`src/rtl/fft_consts.sv`:
```
// Shared FFT constants and types: fixed-point sample format, sequencer states, default butterfly latency.
package fft_consts;

  localparam int FP_BITS     = 16;
  localparam int FRAC_BITS   = 14;
  localparam int BFU_LATENCY = 4;

  typedef struct packed {
    logic signed [FP_BITS-1:0] re;
    logic signed [FP_BITS-1:0] im;
  } complex_t;

  typedef enum logic [1:0] {
    IDLE,
    ISSUE,
    DRAIN,
    DONE
  } fft_ctrl_state_t;

endpackage

```
`src/rtl/fft_addr_delay.sv`:
```
// Fixed-depth shift register carrying {valid, addr_a, addr_b} from read issue to write-back; DEPTH cycles, no stall.
module fft_addr_delay
  import fft_consts::*;
#(
  parameter int DEPTH = 5,
  parameter int WIDTH = 7
) (
  input  logic             clk,
  input  logic             rst_n,
  input  logic [WIDTH-1:0] din,
  output logic [WIDTH-1:0] dout
);

  logic [WIDTH-1:0] sr [DEPTH];

  // Clearing every tap drops in-flight writes the moment reset asserts.
  always_ff @(posedge clk or negedge rst_n) begin
    if (!rst_n) begin
      for (int i = 0; i < DEPTH; i++) sr[i] <= '0;
    end else begin
      sr[0] <= din;
      for (int i = 1; i < DEPTH; i++) sr[i] <= sr[i-1];
    end
  end

  assign dout = sr[DEPTH-1];

endmodule

```
`src/rtl/fft_stage_ctrl.sv`:
```
// In-place radix-2 DIT FFT sequencer: one butterfly per cycle, L=RD_LAT+BFU_LAT drain between stages, done pulse at end.
// No backpressure; start ignored while busy. Optional cycle counter under FFT_STAGE_CTRL_PERF_EN.
module fft_stage_ctrl
  import fft_consts::*;
#(
  parameter int  N_LOG2  = 3,
  parameter int  RD_LAT  = 1,
  parameter int  BFU_LAT = BFU_LATENCY,
  localparam int SW      = $clog2(N_LOG2 + 1)
) (
  input  logic              clk,
  input  logic              rst_n,
  input  logic              start,
  output logic              busy,
  output logic              done,
  output logic              rd_en,
  output logic [N_LOG2-1:0] rd_addr_a,
  output logic [N_LOG2-1:0] rd_addr_b,
  output logic [N_LOG2-2:0] tw_addr,
  output logic              bfu_en,
  output logic              wr_en,
  output logic [N_LOG2-1:0] wr_addr_a,
  output logic [N_LOG2-1:0] wr_addr_b,
  output logic [SW-1:0]     stage,
  output logic [31:0]       cycle_count
);

  localparam int KW     = N_LOG2 - 1;
  localparam int HALF_N = 1 << KW;
  localparam int L      = RD_LAT + BFU_LAT;
  localparam int LW     = $clog2(L + 1);
  localparam int DW     = 1 + 2 * N_LOG2;

  fft_ctrl_state_t state;
  logic [KW-1:0]   k;
  logic [LW-1:0]   dcnt;

  // Returns {addr_a, addr_b, tw} for butterfly k of stage s.
  function automatic logic [2*N_LOG2+KW-1:0] bfly_addr(input logic [SW-1:0] s,
                                                        input logic [KW-1:0] kk);
    logic [N_LOG2-1:0] half, j, g, a;
    logic [KW-1:0]     tw;
    half = N_LOG2'(1) << s;
    j    = {1'b0, kk} & (half - N_LOG2'(1));
    g    = {1'b0, kk} >> s;
    a    = (g << (s + SW'(1))) | j;
    tw   = KW'(j << (KW - int'(s)));
    return {a, a + half, tw};
  endfunction

  always_ff @(posedge clk or negedge rst_n) begin
    if (!rst_n) begin
      state     <= IDLE;
      stage     <= '0;
      k         <= '0;
      dcnt      <= '0;
      busy      <= 1'b0;
      done      <= 1'b0;
      rd_en     <= 1'b0;
      bfu_en    <= 1'b0;
      rd_addr_a <= '0;
      rd_addr_b <= '0;
      tw_addr   <= '0;
    end else begin
      case (state)
        IDLE: begin
          if (start) begin
            state  <= ISSUE;
            stage  <= '0;
            k      <= '0;
            busy   <= 1'b1;
            rd_en  <= 1'b1;
            bfu_en <= 1'b1;
            {rd_addr_a, rd_addr_b, tw_addr} <= bfly_addr('0, '0);
          end
        end
        ISSUE: begin
          if (k == KW'(HALF_N - 1)) begin
            state <= DRAIN;
            dcnt  <= '0;
            rd_en <= 1'b0;
          end else begin
            k <= k + KW'(1);
            {rd_addr_a, rd_addr_b, tw_addr} <= bfly_addr(stage, k + KW'(1));
          end
        end
        DRAIN: begin
          if (dcnt == LW'(L - 1)) begin
            if (stage == SW'(N_LOG2 - 1)) begin
              state  <= DONE;
              bfu_en <= 1'b0;
              done   <= 1'b1;
            end else begin
              state <= ISSUE;
              stage <= stage + SW'(1);
              k     <= '0;
              rd_en <= 1'b1;
              {rd_addr_a, rd_addr_b, tw_addr} <= bfly_addr(stage + SW'(1), '0);
            end
          end else begin
            dcnt <= dcnt + LW'(1);
          end
        end
        DONE: begin
          state <= IDLE;
          done  <= 1'b0;
          busy  <= 1'b0;
        end
        default: state <= IDLE;
      endcase
    end
  end

  fft_addr_delay #(
    .DEPTH (L),
    .WIDTH (DW)
  ) u_wb_delay (
    .clk   (clk),
    .rst_n (rst_n),
    .din   ({rd_en, rd_addr_a, rd_addr_b}),
    .dout  ({wr_en, wr_addr_a, wr_addr_b})
  );

`ifdef FFT_STAGE_CTRL_PERF_EN
  always_ff @(posedge clk or negedge rst_n) begin
    if (!rst_n) begin
      cycle_count <= '0;
    end else if (state == IDLE && start) begin
      cycle_count <= '0;
    end else if (busy) begin
      cycle_count <= cycle_count + 32'd1;
    end
  end
`else
  assign cycle_count = '0;
`endif

endmodule

```
`config.mk`:
```
export PLATFORM = ihp-sg13g2
export DESIGN_NAME = fft_stage_ctrl
export DESIGN_NICKNAME = d
export VERILOG_FILES = /design/src/rtl/fft_consts.sv /design/src/rtl/fft_addr_delay.sv /design/src/rtl/fft_stage_ctrl.sv
export SDC_FILE = /design/constraint.sdc
export NUM_CORES = 1
export LEC_CHECK = 0
export BUFFER_PORTS_ARGS = -buffer_cell sg13g2_buf_2
export CORE_ASPECT_RATIO = 1.4
export CORE_MARGIN = 22
export CORE_UTILIZATION = 31
export DETAILED_ROUTE_END_ITERATION = 6
export HOLD_SLACK_MARGIN = 0.03
export PLACE_DENSITY = 0.62
export SLEW_MARGIN = 5
export SYNTH_ARGS = -nofsm -noshare
export SYNTH_HDL_FRONTEND = slang
export SYNTH_HIERARCHICAL = 1
export SYNTH_SLANG_ARGS = --single-unit
export TNS_END_PERCENT = 20
```
`constraint.sdc`:
```
create_clock -name clk -period 1.5 [get_ports clk]
set_input_delay 0.075 -clock clk [delete_from_list [all_inputs] [get_ports clk]]
set_output_delay 0.075 -clock clk [all_outputs]
set_load 0.05 [all_outputs]
```
# --- After elaboration in Yosys (flattened, before gate mapping) ---
# Cells that the tools add are included.
word_totals:
  wordCells: 104
  ff_bits: 56
  in_bits: 3
  output_inout_bits: 53
classes:
  shift: 8
  reduce_logical: 14
  bitwise: 2
  n_mux: 42
  n_eq_ne: 13
  add_sub_neg: 9
ops:
  columns: ["op", "n"]
  rows:
  - ["1-bit by 32-bit << shifter with 2-bit output (first input constant)", 1]
  - ["3-bit by 32-bit << shifter with 2-bit output", 1]
  - ["3-bit 2-to-1 mux", 10]
  - ["2-bit 2-to-1 mux", 13]
  - ["3-bit one-hot mux with 3 select lines", 2]
  - ["2-bit inequality test (second input constant)", 7]
  - ["2-bit one-hot mux with 3 select lines", 2]
  - ["5-bit AND reduction", 2]
  - ["3-bit AND reduction", 3]
  - ["2-bit equality test (second input constant)", 4]
  - ["1-bit 2-to-1 mux", 8]
  - ["2-bit one-hot mux with 4 select lines", 1]
  - ["4-bit AND reduction", 2]
  - ["2-bit nonzero test", 4]
  - ["2-bit by 1-bit adder with 2-bit output (second input constant)", 3]
  - ["3-bit adder", 2]
  - ["1-bit one-hot mux with 2 select lines", 3]
  - ["3-bit one-hot mux with 2 select lines", 1]
  - ["1-bit by 2-bit << shifter with 3-bit output (first input constant)", 2]
  - ["3-bit by 2-bit << shifter with 3-bit output", 2]
  - ["2-bit by 2-bit subtractor with 3-bit output (first input constant)", 2]
  - ["2-bit one-hot mux with 2 select lines", 1]
  - ["3-bit by 1-bit adder with 3-bit output (second input constant)", 1]
  - ["2-bit by 3-bit AND with 3-bit output", 1]
  - ["10 further kinds", 10]

# --- Depth between registers and ports, before layout ---
# Gate-level depths: netlist of run 1.
depth:
  ltp_word: 7
  ltp_mapped: 6
  mapped_depth_nobuf: 4

# --- By module ---
# The synthesis of run 1 kept the hierarchy.
modules_own_cells:
  columns: ["mod", "area_per_inst_um2", "seq_area_each_um2", "instances", "cells_per_inst"]
  rows:
  - ["fft_stage_ctrl", 2456.4, 1028.8, 1, 174]
  - ["fft_addr_delay", 1765.4, 1714.6, 1, 42]

# --- Least setup slack after synthesis of run 1 ---
# OpenSTA, ideal clock, no wires.
synth_timing:
  path_type: "register to register"
  startpoint: "register stage[0]"
  endpoint: "register rd_addr_b[0]"
  t_arrival_ps: 902
  n_path_buf: 0
  path_stages_with_launch: 5
  setup_ps: 123
  path_slack_ps: 475
  t_required_ps: 1377
  period_less_slack_ps: 1025
  path_cell_list: "dfrbpq_1 -> nand2b_1 -> and4_1 -> nand2b_2 -> mux2_1"
synth_between:
  elab_chain_cells: 7
  word_cells_on_any_way: 20
  classes_between: "add/sub (5); eq/ne (2); shift (6); mux (4); bitwise (2); reduce/logical (1)"
synth_rtl:
  columns: ["item", "line_no", "source"]
  rows:
  - ["start: declaration", "fft_stage_ctrl.sv:24", "output logic [SW-1:0] stage,"]
  - ["start signal: assignment", "fft_stage_ctrl.sv:95", "stage <= stage + SW'(1);"]
  - ["2-bit by 1-bit adder with 2-bit output / 1-bit by 2-bit << shifter with 3-bit output (equally long branches)", "fft_stage_ctrl.sv:46, fft_stage_ctrl.sv:98, fft_stage_ctrl.sv:43", null]
  - ["2-bit by 1-bit adder with 2-bit output (tied with other cells)", "fft_stage_ctrl.sv:46", "a = (g << (s + SW'(1))) | j;"]
  - ["3-bit by 2-bit << shifter with 3-bit output / 2-bit by 3-bit AND with 3-bit output (equally long branches)", "fft_stage_ctrl.sv:46, fft_stage_ctrl.sv:44", null]
  - ["3-bit adder / 3-bit bitwise OR (equally long branches)", "fft_stage_ctrl.sv:48, fft_stage_ctrl.sv:46", null]
  - ["3-bit 2-to-1 mux / 3-bit adder (equally long branches)", "fft_stage_ctrl.sv:89, fft_stage_ctrl.sv:48", null]
  - ["3-bit 2-to-1 mux, on equally long branches", "fft_stage_ctrl.sv:88, fft_stage_ctrl.sv:78", null]
  - ["3-bit one-hot mux with 3 select lines", "fft_stage_ctrl.sv:65", "case (state)"]
  - ["end signal: assignment", "fft_stage_ctrl.sv:74", "{rd_addr_a, rd_addr_b, tw_addr} <= bfly_addr('0, '0);"]
  - ["end signal: assignment", "fft_stage_ctrl.sv:84", "{rd_addr_a, rd_addr_b, tw_addr} <= bfly_addr(stage, k + KW'(1));"]
  - ["end signal: assignment", "fft_stage_ctrl.sv:98", "{rd_addr_a, rd_addr_b, tw_addr} <= bfly_addr(stage + SW'(1), '0);"]
  - ["end: declaration", "fft_stage_ctrl.sv:18", "output logic [N_LOG2-1:0] rd_addr_b,"]
# Several ways; a longest one is shown, not always the timed one. The select of a mux whose other input is x is not followed.
# A chain may end at the register's enable or synchronous reset.

# --- Final worst setup path of run 1 ---
layout_timing:
  startpoint: "register state[0]"
  endpoint: "register rd_addr_b[0]"
layout_between:
  elab_chain_cells: 3
  word_cells_on_any_way: 10
  classes_between: "eq/ne (6); mux (1); reduce/logical (3)"
layout_rtl:
  columns: ["item", "line_no", "source"]
  rows:
  - ["start: declaration", "fft_stage_ctrl.sv:34", "fft_ctrl_state_t state;"]
  - ["start signal: assignment", "fft_stage_ctrl.sv:53", "state <= IDLE;"]
  - ["start signal: assignment", "fft_stage_ctrl.sv:68", "state <= ISSUE;"]
  - ["start signal: assignment", "fft_stage_ctrl.sv:79", "state <= DRAIN;"]
  - ["2-bit by 1-bit equality test with 1-bit output (tied with other cells)", "fft_stage_ctrl.sv:65", null]
  - ["2-bit inequality test (no source line) / 3-bit nonzero test (equally long branches)", null, null]
  - ["5-bit AND reduction (no source line)", null, null]
# Several ways; a longest one is shown, not always the timed one.

==> impl_results.md, run 1 <==
* Run status: completed
* Resized Gates After CTS at 0
* Unrepaired setup endpoints after global routing: false
* I/O Buffers at 23
* Fin crit share at 77.2%
* Drc violations at 0
* Fmax at 0.863 GHz
* Fin Setup TNS at 0 ns
* Relative slew slack at 87.0%
* Max-fanout violation count at 0
* Core Footprint at 13,400 um^2
* Min cycle time layout at 1.16 ns
* Initial Util at 31.5%
* GP Congestion at 0.504
* Clk_skew at 0.00741 ns
* Slowest cell on the critical path: nand3_1
* WL final at 6920 um
* Share of layout cells above drive strength 1 at 15.1%
* PnR worst setup slack at 0.341 ns
* Detailed Place HPWL at 5540 um
* TritonCTS clock tree: built
* Maximum vdd ir drop at 6110 uV
* Final ANT Viol Nets at 0
* Final setup viols at 0
* Vias per cell at 6.09
* Final Non-Filler Cells at 252
* Pleak at 572 nW
* Synth Register Bits at 56
* FP Rows at 36
* Critical path type: reg -> reg
* Flop pwr share at 60.3%
* P_sw at 1.52 mW
* Diode count at 0
* # nets final at 257
* Congestion Overflow GR at 0
* Largest net degree at the start of global routing at 9
* Clk pwr share at 10.1%
* Wire per inst at 27.5 um
* Die Area at 26,000 um^2
* Net Sw Frac at 30.0%
* Critical-path cell list: buf_1 -> or2_1 -> nand3_1 -> nand2b_2 -> mux2_1
* Vias in the first global route at 1,440
* Ports at 56
* Synthesized cell area at 4220 um^2
* Req. time, crit path at 1.62 ns
* FILL cells at 863
* Setup crit end kind: flip-flop
* Clk sinks at 56
* Vias at 1,535
* Worst path max stage delay at 0.28 ns
* Worst slack, placed at 0.370 ns
* Die height at 182 um
* Crit path max-delay family: simple AND/OR/NAND/NOR gates
* Synthesized instance count at 216
* Gate power share at 29.6%
* Final Hold Violating Endpoints at 0
* CP max FO at 8
* All-Layer GR Usage at 3.68%
* Core Util, Final at 33.9%
* Worst path arrival time at 1.28 ns
* Tap cells at 0
* Clock Tree Buf Depth at 2
* Clock Pin Slew Worst Setup and Hold Paths at 0.05 ns
* Pint at 3.56 mW
* Area growth, synth to finish at 7.39%
* Placed insts at 243
* Worst skew pair latency at 0.23 ns
* Root Driver: buf_4
* Max Cap Viol at 0
* YS warnings at 4
* Antenna violations before repair at 0
* Register area share after synthesis at 65.0%
* Die width at 143 um
* Slew @ Worst Pin at 0.325 ns
* Pwr dens at 1120 nW/um^2
* Hold_buf cts at 0
* Startpoint Class: flip-flop
* First-pass GRT wire length at 10,200 um
* Post-CTS Setup Inserts at 0
* 1st-pass router iterations at 4
* CP Buf/Inv Count at 1
* Num CTS Buffers at 9
* Synth cell types at 31
* 1st-iter DRT viols at 108
* Max-slew violations at 0
* Htree depth at 3
* HP Class: in -> async
* Avg Cell Area, Syn at 19.5 um^2
worst paths after layout:
check,startpoint,to,slack [ns],cells after the start
min in group clk,start,bfu_en$_DFFE_PN0P_,0.06,3
min,rst_n,stage[1]$_DFFE_PN0P_,0.06,1
min reg2reg,u_wb_delay/sr[28]$_DFF_PN0_,u_wb_delay/sr[21]$_DFF_PN0_,0.19,0
max,state[0]$_DFFE_PN0P_,rd_addr_b[0]$_DFFE_PN0P_,0.34,5
max in group asynchronous,rst_n,u_wb_delay/sr[12]$_DFF_PN0_,0.96,3
max reg2reg,state[0]$_DFFE_PN0P_,rd_addr_b[0]$_DFFE_PN0P_,0.34,5
synthesized netlist by cell type:
library cell,n,area [um^2]
nand2_1,5,36.3
a21oi_1,14,127
xor2_1,2,29.0
nor3_1,5,45.4
tielo,1,7.26
o21ai_1,15,136
inv_2,1,7.26
and4_1,1,14.5
mux2_1,2,36.3
nand2b_1,4,36.3
buf_1,40,290
nor2b_1,7,63.5
xnor2_1,1,14.5
nor2_2,1,10.9
or2_1,2,18.1
nor2_1,9,65.3
inv_1,6,32.7
nand4_1,1,10.9
nor4_1,1,10.9
a21o_1,4,50.8
and2_1,1,9.07
a22oi_1,7,75.9
nand3b_1,2,25.4
a221oi_1,2,29.0
nor2b_2,1,12.7
buf_2,6,54.4
nand3_1,13,118
dfrbpq_1,56,2740
nand2b_2,1,14.5
and3_1,2,25.4
buf_8,3,70.8
stage by stage:
step           hold slack (ns)  instance area (um^2)  power (mW)
2_1_floorplan            0.172                  4450        4.26
3_3_place_gp             0.184                  4400        4.57
3_5_place_dp             0.184                  4400        4.60
4_1_cts                 0.0536                  4530        5.11
5_1_grt                 0.0407                  4530        5.31
6_report                0.0608                  4530        5.08
registers in the layout (all words and copies together) (netlist names), 2 cells and up:
register         flops
rd_addr_a            3
stage                2
rd_addr_b            3
u_wb_delay/sr       28
tw_addr              2
u_wb_delay/dout      7
k                    2
state                2
dcnt                 3
worst register-to-register path, stage delays in order (launching register included):
cell and delay [ns]:
dfrbpq_1 0.23, buf_1 0.15, or2_1 0.11, nand3_1 0.28
nand2b_2 0.10, mux2_1 0.17
kinds of logic after synthesis:
group	after synthesis	synth area share (%)
AOI/OAI and AO/OA	42	9.92
xor gates and xnor gates	3	1.03
buffers and inverters	56	10.8
DFF	56	65.0
muxes	2	0.860
other	1	0.172
and+or+nand+nor	56	12.2
power by group through the flow:
stage	Clock [mW]	Combinational [mW]	Sequential (mW)
after floorplan	0	0.999	3.26
after global placement	0	1.48	3.08
after detailed placement	0	1.50	3.10
after CTS	0.539	1.50	3.07
after global routing	0.591	1.61	3.10
final	0.514	1.50	3.06
per-layer routing:
layer   GRT usage, %  wire length (um)
Metal5             0                 0
Metal4             0               184
Metal3          5.01              2840
Metal2          10.3              3900
placed cells by master (no fill, tap or decap), types with 2 or more instances in the layout:
master and n:
a21o_1 4, mux2_1 2, inv_1 6, buf_2 25
a22oi_1 7, xor2_1 2, buf_1 20, a21oi_1 14
tielo 32, or2_1 2, nand2b_1 4, a221oi_1 2
nor2_1 9, and3_1 2, nand3_1 13, nor3_1 5
buf_4 9, nor2b_1 7, o21ai_1 15, nand2_1 5
nand3b_1 2, dfrbpq_1 56
cell type report:
cell class | instances | area (um^2) | area share, %
repair buffers | 45 | 372 | 8.20
tie cells | 32 | 232 | 5.12
multi-input cells | 103 | 1020 | 22.4
clock buffers | 9 | 131 | 2.88
flip-flops and latches | 56 | 2740 | 60.5
inverters | 7 | 39.9 | 0.880
Note: power is estimated with default switching activity, not from simulation.
==> run 2: changes to the inputs <==
PLACE_DENSITY = 0.64   (was 0.62)
clock period = 1.05 ns   (was 1.5 ns; I/O delays follow)
==> impl_results.md, run 2 (synthesis results as in run 1) <==
* Run status: completed (unchanged)
* Largest register FFs at 28 (unchanged)
* Metal3 routed WL at 2900 um (was 2840 um)
* Wire length on Metal4 at 278 um (was 184 um)
* Wl on Metal2 at 3970 um (was 3900 um)
* Max-fanout violation count at 0 (unchanged)
* Vias in the first global route at 1,525 (was 1,440)
* Pleak at 570 nW (was 572 nW)
* Max-slew violations at 0 (unchanged)
* Fin Setup TNS at 0 ns (unchanged)
* Share of layout cells above drive strength 1 at 16.4% (was 15.1%)
* Fmax at 1.02 GHz (was 0.863 GHz)
* Core Util, Final at 34.5% (was 33.9%)
* Pwr dens at 1590 nW/um^2 (was 1120 nW/um^2)
* Final Hold Violating Endpoints at 0 (unchanged)
* Critical path type: reg -> reg (unchanged)
* Clk sinks at 56 (unchanged)
* Die Area at 26,000 um^2 (unchanged)
* Hold Worst Slack at 0.0444 ns (was 0.0608 ns)
* Vias at 1,531 (was 1,535)
* HP Class: in -> async (unchanged)
* Drc violations at 0 (unchanged)
* Htree depth at 3 (unchanged)
* # nets final at 267 (was 257)
* Detailed Place HPWL at 5690 um (was 5540 um)
* Most flop-heavy register: u_wb_delay/sr (unchanged)
* FILL cells at 846 (was 863)
* Ports at 56 (unchanged)
* Final ANT Viol Nets at 0 (unchanged)
* Root Driver: buf_4 (unchanged)
* Max Cap Viol at 0 (unchanged)
* Wire per inst at 27.3 um (was 27.5 um)
* Congestion Overflow GR at 0 (unchanged)
* Unrepaired setup endpoints after global routing: false (unchanged)
* Clock Pin Slew Worst Setup and Hold Paths at 0.05 ns (about the same)
* WL final at 7150 um (was 6920 um)
* TritonCTS clock tree: built (unchanged)
* Startpoint Class: flip-flop (unchanged)
* Finished Cell Area at 4620 um^2 (was 4530 um^2)
* Tap cells at 0 (unchanged)
* Die height at 182 um (unchanged)
* 1st-iter DRT viols at 102 (was 108)
* Clock Tree Buf Depth at 2 (unchanged)
* I/O Buffers at 23 (unchanged)
* Largest net degree at the start of global routing at 9 (unchanged)
* Area growth, synth to finish at 9.33% (was 7.39%)
* Antenna violations before repair at 0 (unchanged)
* CP max FO at 8 (unchanged)
* Slew @ Worst Pin at 0.219 ns (was 0.325 ns)
* Clk_skew at 0.00644 ns (was 0.00741 ns)
* Diode count at 0 (unchanged)
* Commonest non-fill, non-tap cell in the layout: dfrbpq_1 (unchanged)
* Hold_buf cts at 0 (unchanged)
* Most frequent cells in the layout: dfrbpq_1 (56), tielo (32), buf_2 (30) (was dfrbpq_1 (56), tielo (32), buf_2 (25))
* Fin crit share at 93.4% (was 77.2%)
* Core Footprint at 13,400 um^2 (unchanged)
* 1st-pass router iterations at 4 (unchanged)
* Worst skew pair latency at 0.23 ns (about the same)
* Num CTS Buffers at 9 (unchanged)
* Initial Util at 31.5% (unchanged)
* Final setup viols at 0 (unchanged)
* Die width at 143 um (unchanged)
* GP Congestion at 0.509 (was 0.504)
* Area post-placement at 4480 um^2 (was 4400 um^2)
* Relative slew slack at 91.3% (was 87.0%)
* Maximum vdd ir drop at 11,100 uV (was 6110 uV)
* All-Layer GR Usage at 3.87% (was 3.68%)
* Min cycle time layout at 0.981 ns (was 1.16 ns)
* Setup crit end kind: flip-flop (unchanged)
* First-pass GRT wire length at 10,700 um (was 10,200 um)
* FP Rows at 36 (unchanged)
* Worst path arrival time at 1.09 ns (was 1.28 ns)
* Req. time, crit path at 1.16 ns (was 1.62 ns)
* Vias per cell at 5.84 (was 6.09)
==> run 2: cell type report <==
type / count / area, um^2 / share of cell area, %
inverters: 7 / 39.9 / 0.865
multi-input cells: 103 / 1020 / 22.0
tie cells: 32 / 232 / 5.03
clock buffers: 9 / 131 / 2.83
flip-flops and latches: 56 / 2740 / 59.4
repair buffers: 55 / 454 / 9.83
==> run 2: metal layers <==
metal   share of wire, %  GRT usage, %
Metal5                 0             0
Metal4               3.9             0
Metal3                41          5.35
Metal2                56          10.7
==> run 2: power breakdown <==
group / total [mW] / internal, mW / switching [mW]
combinational: 2.23 / 0.712 / 1.51
sequential: 4.38 / 4.11 / 0.274
clock: 0.722 / 0.316 / 0.406
==> run 2: what timing repair did <==
item | in CTS | in global routing
endpoints found under the setup margin | 0 | 4
setup buffers | 0 | 0
resized for setup | 0 | 2
==> run 2: worst max-delay path, stage by stage (launching register included) <==
cell      delay [ns]
dfrbpq_1        0.24
buf_2           0.15
nand2b_1        0.13
buf_1           0.10
nor3_1          0.14
a21o_1          0.11
==> run 2: worst paths after layout <==
path	slack, ns	depth (start not counted)	startpoint	endpoint
worst max-delay path	0.07	5	state[0]$_DFFE_PN0P_	tw_addr[0]$_DFFE_PN0P_
worst min-delay path	0.04	1	rst_n	rd_addr_b[1]$_DFFE_PN0P_
worst max register to register	0.07	5	state[0]$_DFFE_PN0P_	tw_addr[0]$_DFFE_PN0P_
worst min register to register	0.19	0	u_wb_delay/sr[26]$_DFF_PN0_	u_wb_delay/sr[19]$_DFF_PN0_
max in group asynchronous	0.64	3	rst_n	u_wb_delay/sr[26]$_DFF_PN0_
min in group clk	0.05	3	start	bfu_en$_DFFE_PN0P_
==> run 2: metrics by stage <==
step	total power [mW]	setup slack (ns)	instances
final	7.33	0.0692	262
after global routing	7.66	0.0112	262
after CTS	7.36	0.0677	262
after detailed placement	6.63	0.0885	253
after global placement	6.57	0.111	253
after floorplan	6.09	0.0249	247
==> run 3: changes to the inputs <==
BUFFER_PORTS_ARGS = not set   (was -buffer_cell sg13g2_buf_2)
DONT_BUFFER_PORTS = 1   (was not set)
PLACE_DENSITY = 0.59   (was 0.64)
==> impl_results.md, run 3 (synthesis results as in run 1) <==
* Clk_skew at 0.00491 ns (was 0.00644 ns)
* Critical-path cell list: nor2b_2 -> and4_1 -> nand2b_2 -> mux2_1 (was buf_2 -> nand2b_1 -> buf_1 -> nor3_1 -> a21o_1)
* Detailed Place HPWL at 4940 um (was 5690 um)
* Share of layout cells above drive strength 1 at 7.11% (was 16.4%)
* CP max FO at 6 (was 8)
* Slew @ Worst Pin at 0.237 ns (was 0.219 ns)
* Startpoint Class: flip-flop (unchanged)
* Htree depth at 3 (unchanged)
* Wire per inst at 28.0 um (was 27.3 um)
* 1st-iter DRT viols at 74 (was 102)
* Max Cap Viol at 0 (unchanged)
* Maximum vdd ir drop at 9120 uV (was 11,100 uV)
* Fin Setup TNS at 0 ns (unchanged)
* Area growth, synth to finish at 4.56% (was 9.33%)
* First-pass GRT wire length at 9960 um (was 10,700 um)
* Most frequent cells in the layout: dfrbpq_1 (55), tielo (32), buf_1 (29) (was dfrbpq_1 (56), tielo (32), buf_2 (30))
* Initial Util at 31.5% (unchanged)
* Congestion Overflow GR at 0 (unchanged)
* Pleak at 580 nW (was 570 nW)
* 1st-pass router iterations at 4 (unchanged)
* Commonest non-fill, non-tap cell in the layout: dfrbpq_1 (unchanged)
* Final Hold Violating Endpoints at 56 (was 0)
* Fin crit share at 92.9% (was 93.4%)
* Finished Cell Area at 4410 um^2 (was 4620 um^2)
* FILL cells at 856 (was 846)
* Ports at 56 (unchanged)
* Tap cells at 0 (unchanged)
* Largest net degree at the start of global routing at 57 (was 9)
* I/O Buffers at 0 (was 23)
* Antenna violations before repair at 0 (unchanged)
* Vias in the first global route at 1,440 (was 1,525)
* Fmax at 1.03 GHz (was 1.02 GHz)
* GP Congestion at 0.497 (was 0.509)
* Critical path type: reg -> reg (unchanged)
* Clock Tree Buf Depth at 2 (unchanged)
* Setup crit end kind: flip-flop (unchanged)
* # nets final at 244 (was 267)
* Diode count at 0 (unchanged)
* Max-slew violations at 0 (unchanged)
* Final setup viols at 0 (unchanged)
* Unrepaired setup endpoints after global routing: false (unchanged)
* Post-CTS Setup Inserts at 0 (unchanged)
* Final ANT Viol Nets at 0 (unchanged)
* Min cycle time layout at 0.975 ns (was 0.981 ns)
* Placed insts at 229 (was 253)
* Slowest cell on the critical path: dfrbpq_1 (unchanged)
* Area post-placement at 4260 um^2 (was 4480 um^2)
* Drc violations at 0 (unchanged)
* Violated checks: negative hold slack
* Die Area at 26,000 um^2 (unchanged)
* Run status: finished with violations (was completed)
* HP Class: in -> async (unchanged)
* Die width at 143 um (unchanged)
* Vias at 1,417 (was 1,531)
* Vias per cell at 5.93 (was 5.84)
* All-Layer GR Usage at 3.67% (was 3.87%)
* Die height at 182 um (unchanged)
* Core Footprint at 13,400 um^2 (unchanged)
* Worst path arrival time at 1.10 ns (was 1.09 ns)
* Relative slew slack at 90.6% (was 91.3%)
* Worst path max stage delay at 0.24 ns (about the same)
* Hold_buf cts at 1 (was 0)
* Num CTS Buffers at 9 (unchanged)
* Root Driver: buf_4 (unchanged)
* Hold Worst Slack at -0.0815 ns (was 0.0444 ns)
* Worst skew pair latency at 0.23 ns (about the same)
* Largest register FFs at 28 (unchanged)
* Req. time, crit path at 1.17 ns (was 1.16 ns)
* TritonCTS clock tree: built (unchanged)
* Pwr dens at 1610 nW/um^2 (was 1590 nW/um^2)
* WL final at 6690 um (was 7150 um)
* Max-fanout violation count at 0 (unchanged)
* Clock Pin Slew Worst Setup and Hold Paths at 0.05 ns (about the same)
* FP Rows at 36 (unchanged)
* Most flop-heavy register: u_wb_delay/sr (unchanged)
* Final Non-Filler Cells at 239 (was 262)
* Clk sinks at 56 (unchanged)
[run 3: cell types whose count changed in the layout (fill, tap and decap cells not counted)]
cell / previous run / this run
nand2b_2: 1 / 2
buf_2: 30 / 2
dfrbpq_2: 0 / 1
buf_1: 25 / 29
dlygate4sd3_1: 0 / 1
dfrbpq_1: 56 / 55
nand2b_1: 4 / 3
[run 3: path summary, 6_finish.rpt]
check	slack (ns)	to	from	cells past startpoint
min in group clk	0.07	rd_en$_DFFE_PN0P_	start	3
worst max-delay path	0.07	rd_addr_b[2]$_DFFE_PN0P_	state[1]$_DFFE_PN0P_	4
worst max register to register	0.07	rd_addr_b[2]$_DFFE_PN0P_	state[1]$_DFFE_PN0P_	4
worst min-delay path	-0.08	stage[1]$_DFFE_PN0P_	rst_n	0
worst min register to register	0.20	u_wb_delay/sr[27]$_DFF_PN0_	u_wb_delay/sr[34]$_DFF_PN0_	0
max in group asynchronous	1.09	u_wb_delay/sr[34]$_DFF_PN0_	rst_n	0
[run 3: area by class of cell]
| class | instances | area [um^2] | share of cell area, % |
|---|---|---|---|
| inverter | 7 | 39.9 | 0.904 |
| sequential | 56 | 2750 | 62.2 |
| clock buffer | 9 | 131 | 2.96 |
| timing repair buffer | 32 | 245 | 5.55 |
| multi-input combinational | 103 | 1020 | 23.1 |
| tie | 32 | 232 | 5.26 |
[run 3: repair_timing]
| action | 4_1_cts | 5_1_grt |
|---|---|---|
| resized for setup | 0 | 2 |
| endpoints found under the setup margin | 0 | 2 |
| hold endpoints to repair | 58 | 56 |
[run 3: per-stage QoR]
step                      hold slack [ns]  total power, mW  util, %  setup slack (ns)
after floorplan                     0.150             6.09        -            0.0249
after global placement              0.173             6.39     31.8            0.0901
after detailed placement            0.178             6.42     31.8            0.0884
after CTS                         -0.0748             7.18     32.9            0.0671
after global routing              -0.0986             7.48     33.0         0.0000594
final                             -0.0815             7.13     33.0            0.0747
[run 3: power by group]
| group | internal [mW] | total (mW) | switching [mW] |
|---|---|---|---|
| clock | 0.316 | 0.747 | 0.430 |
| combinational | 0.581 | 1.80 | 1.21 |
| sequential | 4.11 | 4.58 | 0.471 |
| total | 5.01 | 7.13 | 2.12 |
[run 3: metal layers]
layer	track usage, %	routed length [um]
Metal2	9.62	3760
Metal3	5.51	2850
Metal4	0	76
Metal5	0	0
[run 3: worst max-delay path: cells and delay by family, from the launching register on]
family / cells / cell delay, ns
AND/OR/NAND/NOR: 3 / 0.47
flip-flops: 1 / 0.24
multiplexers: 1 / 0.16
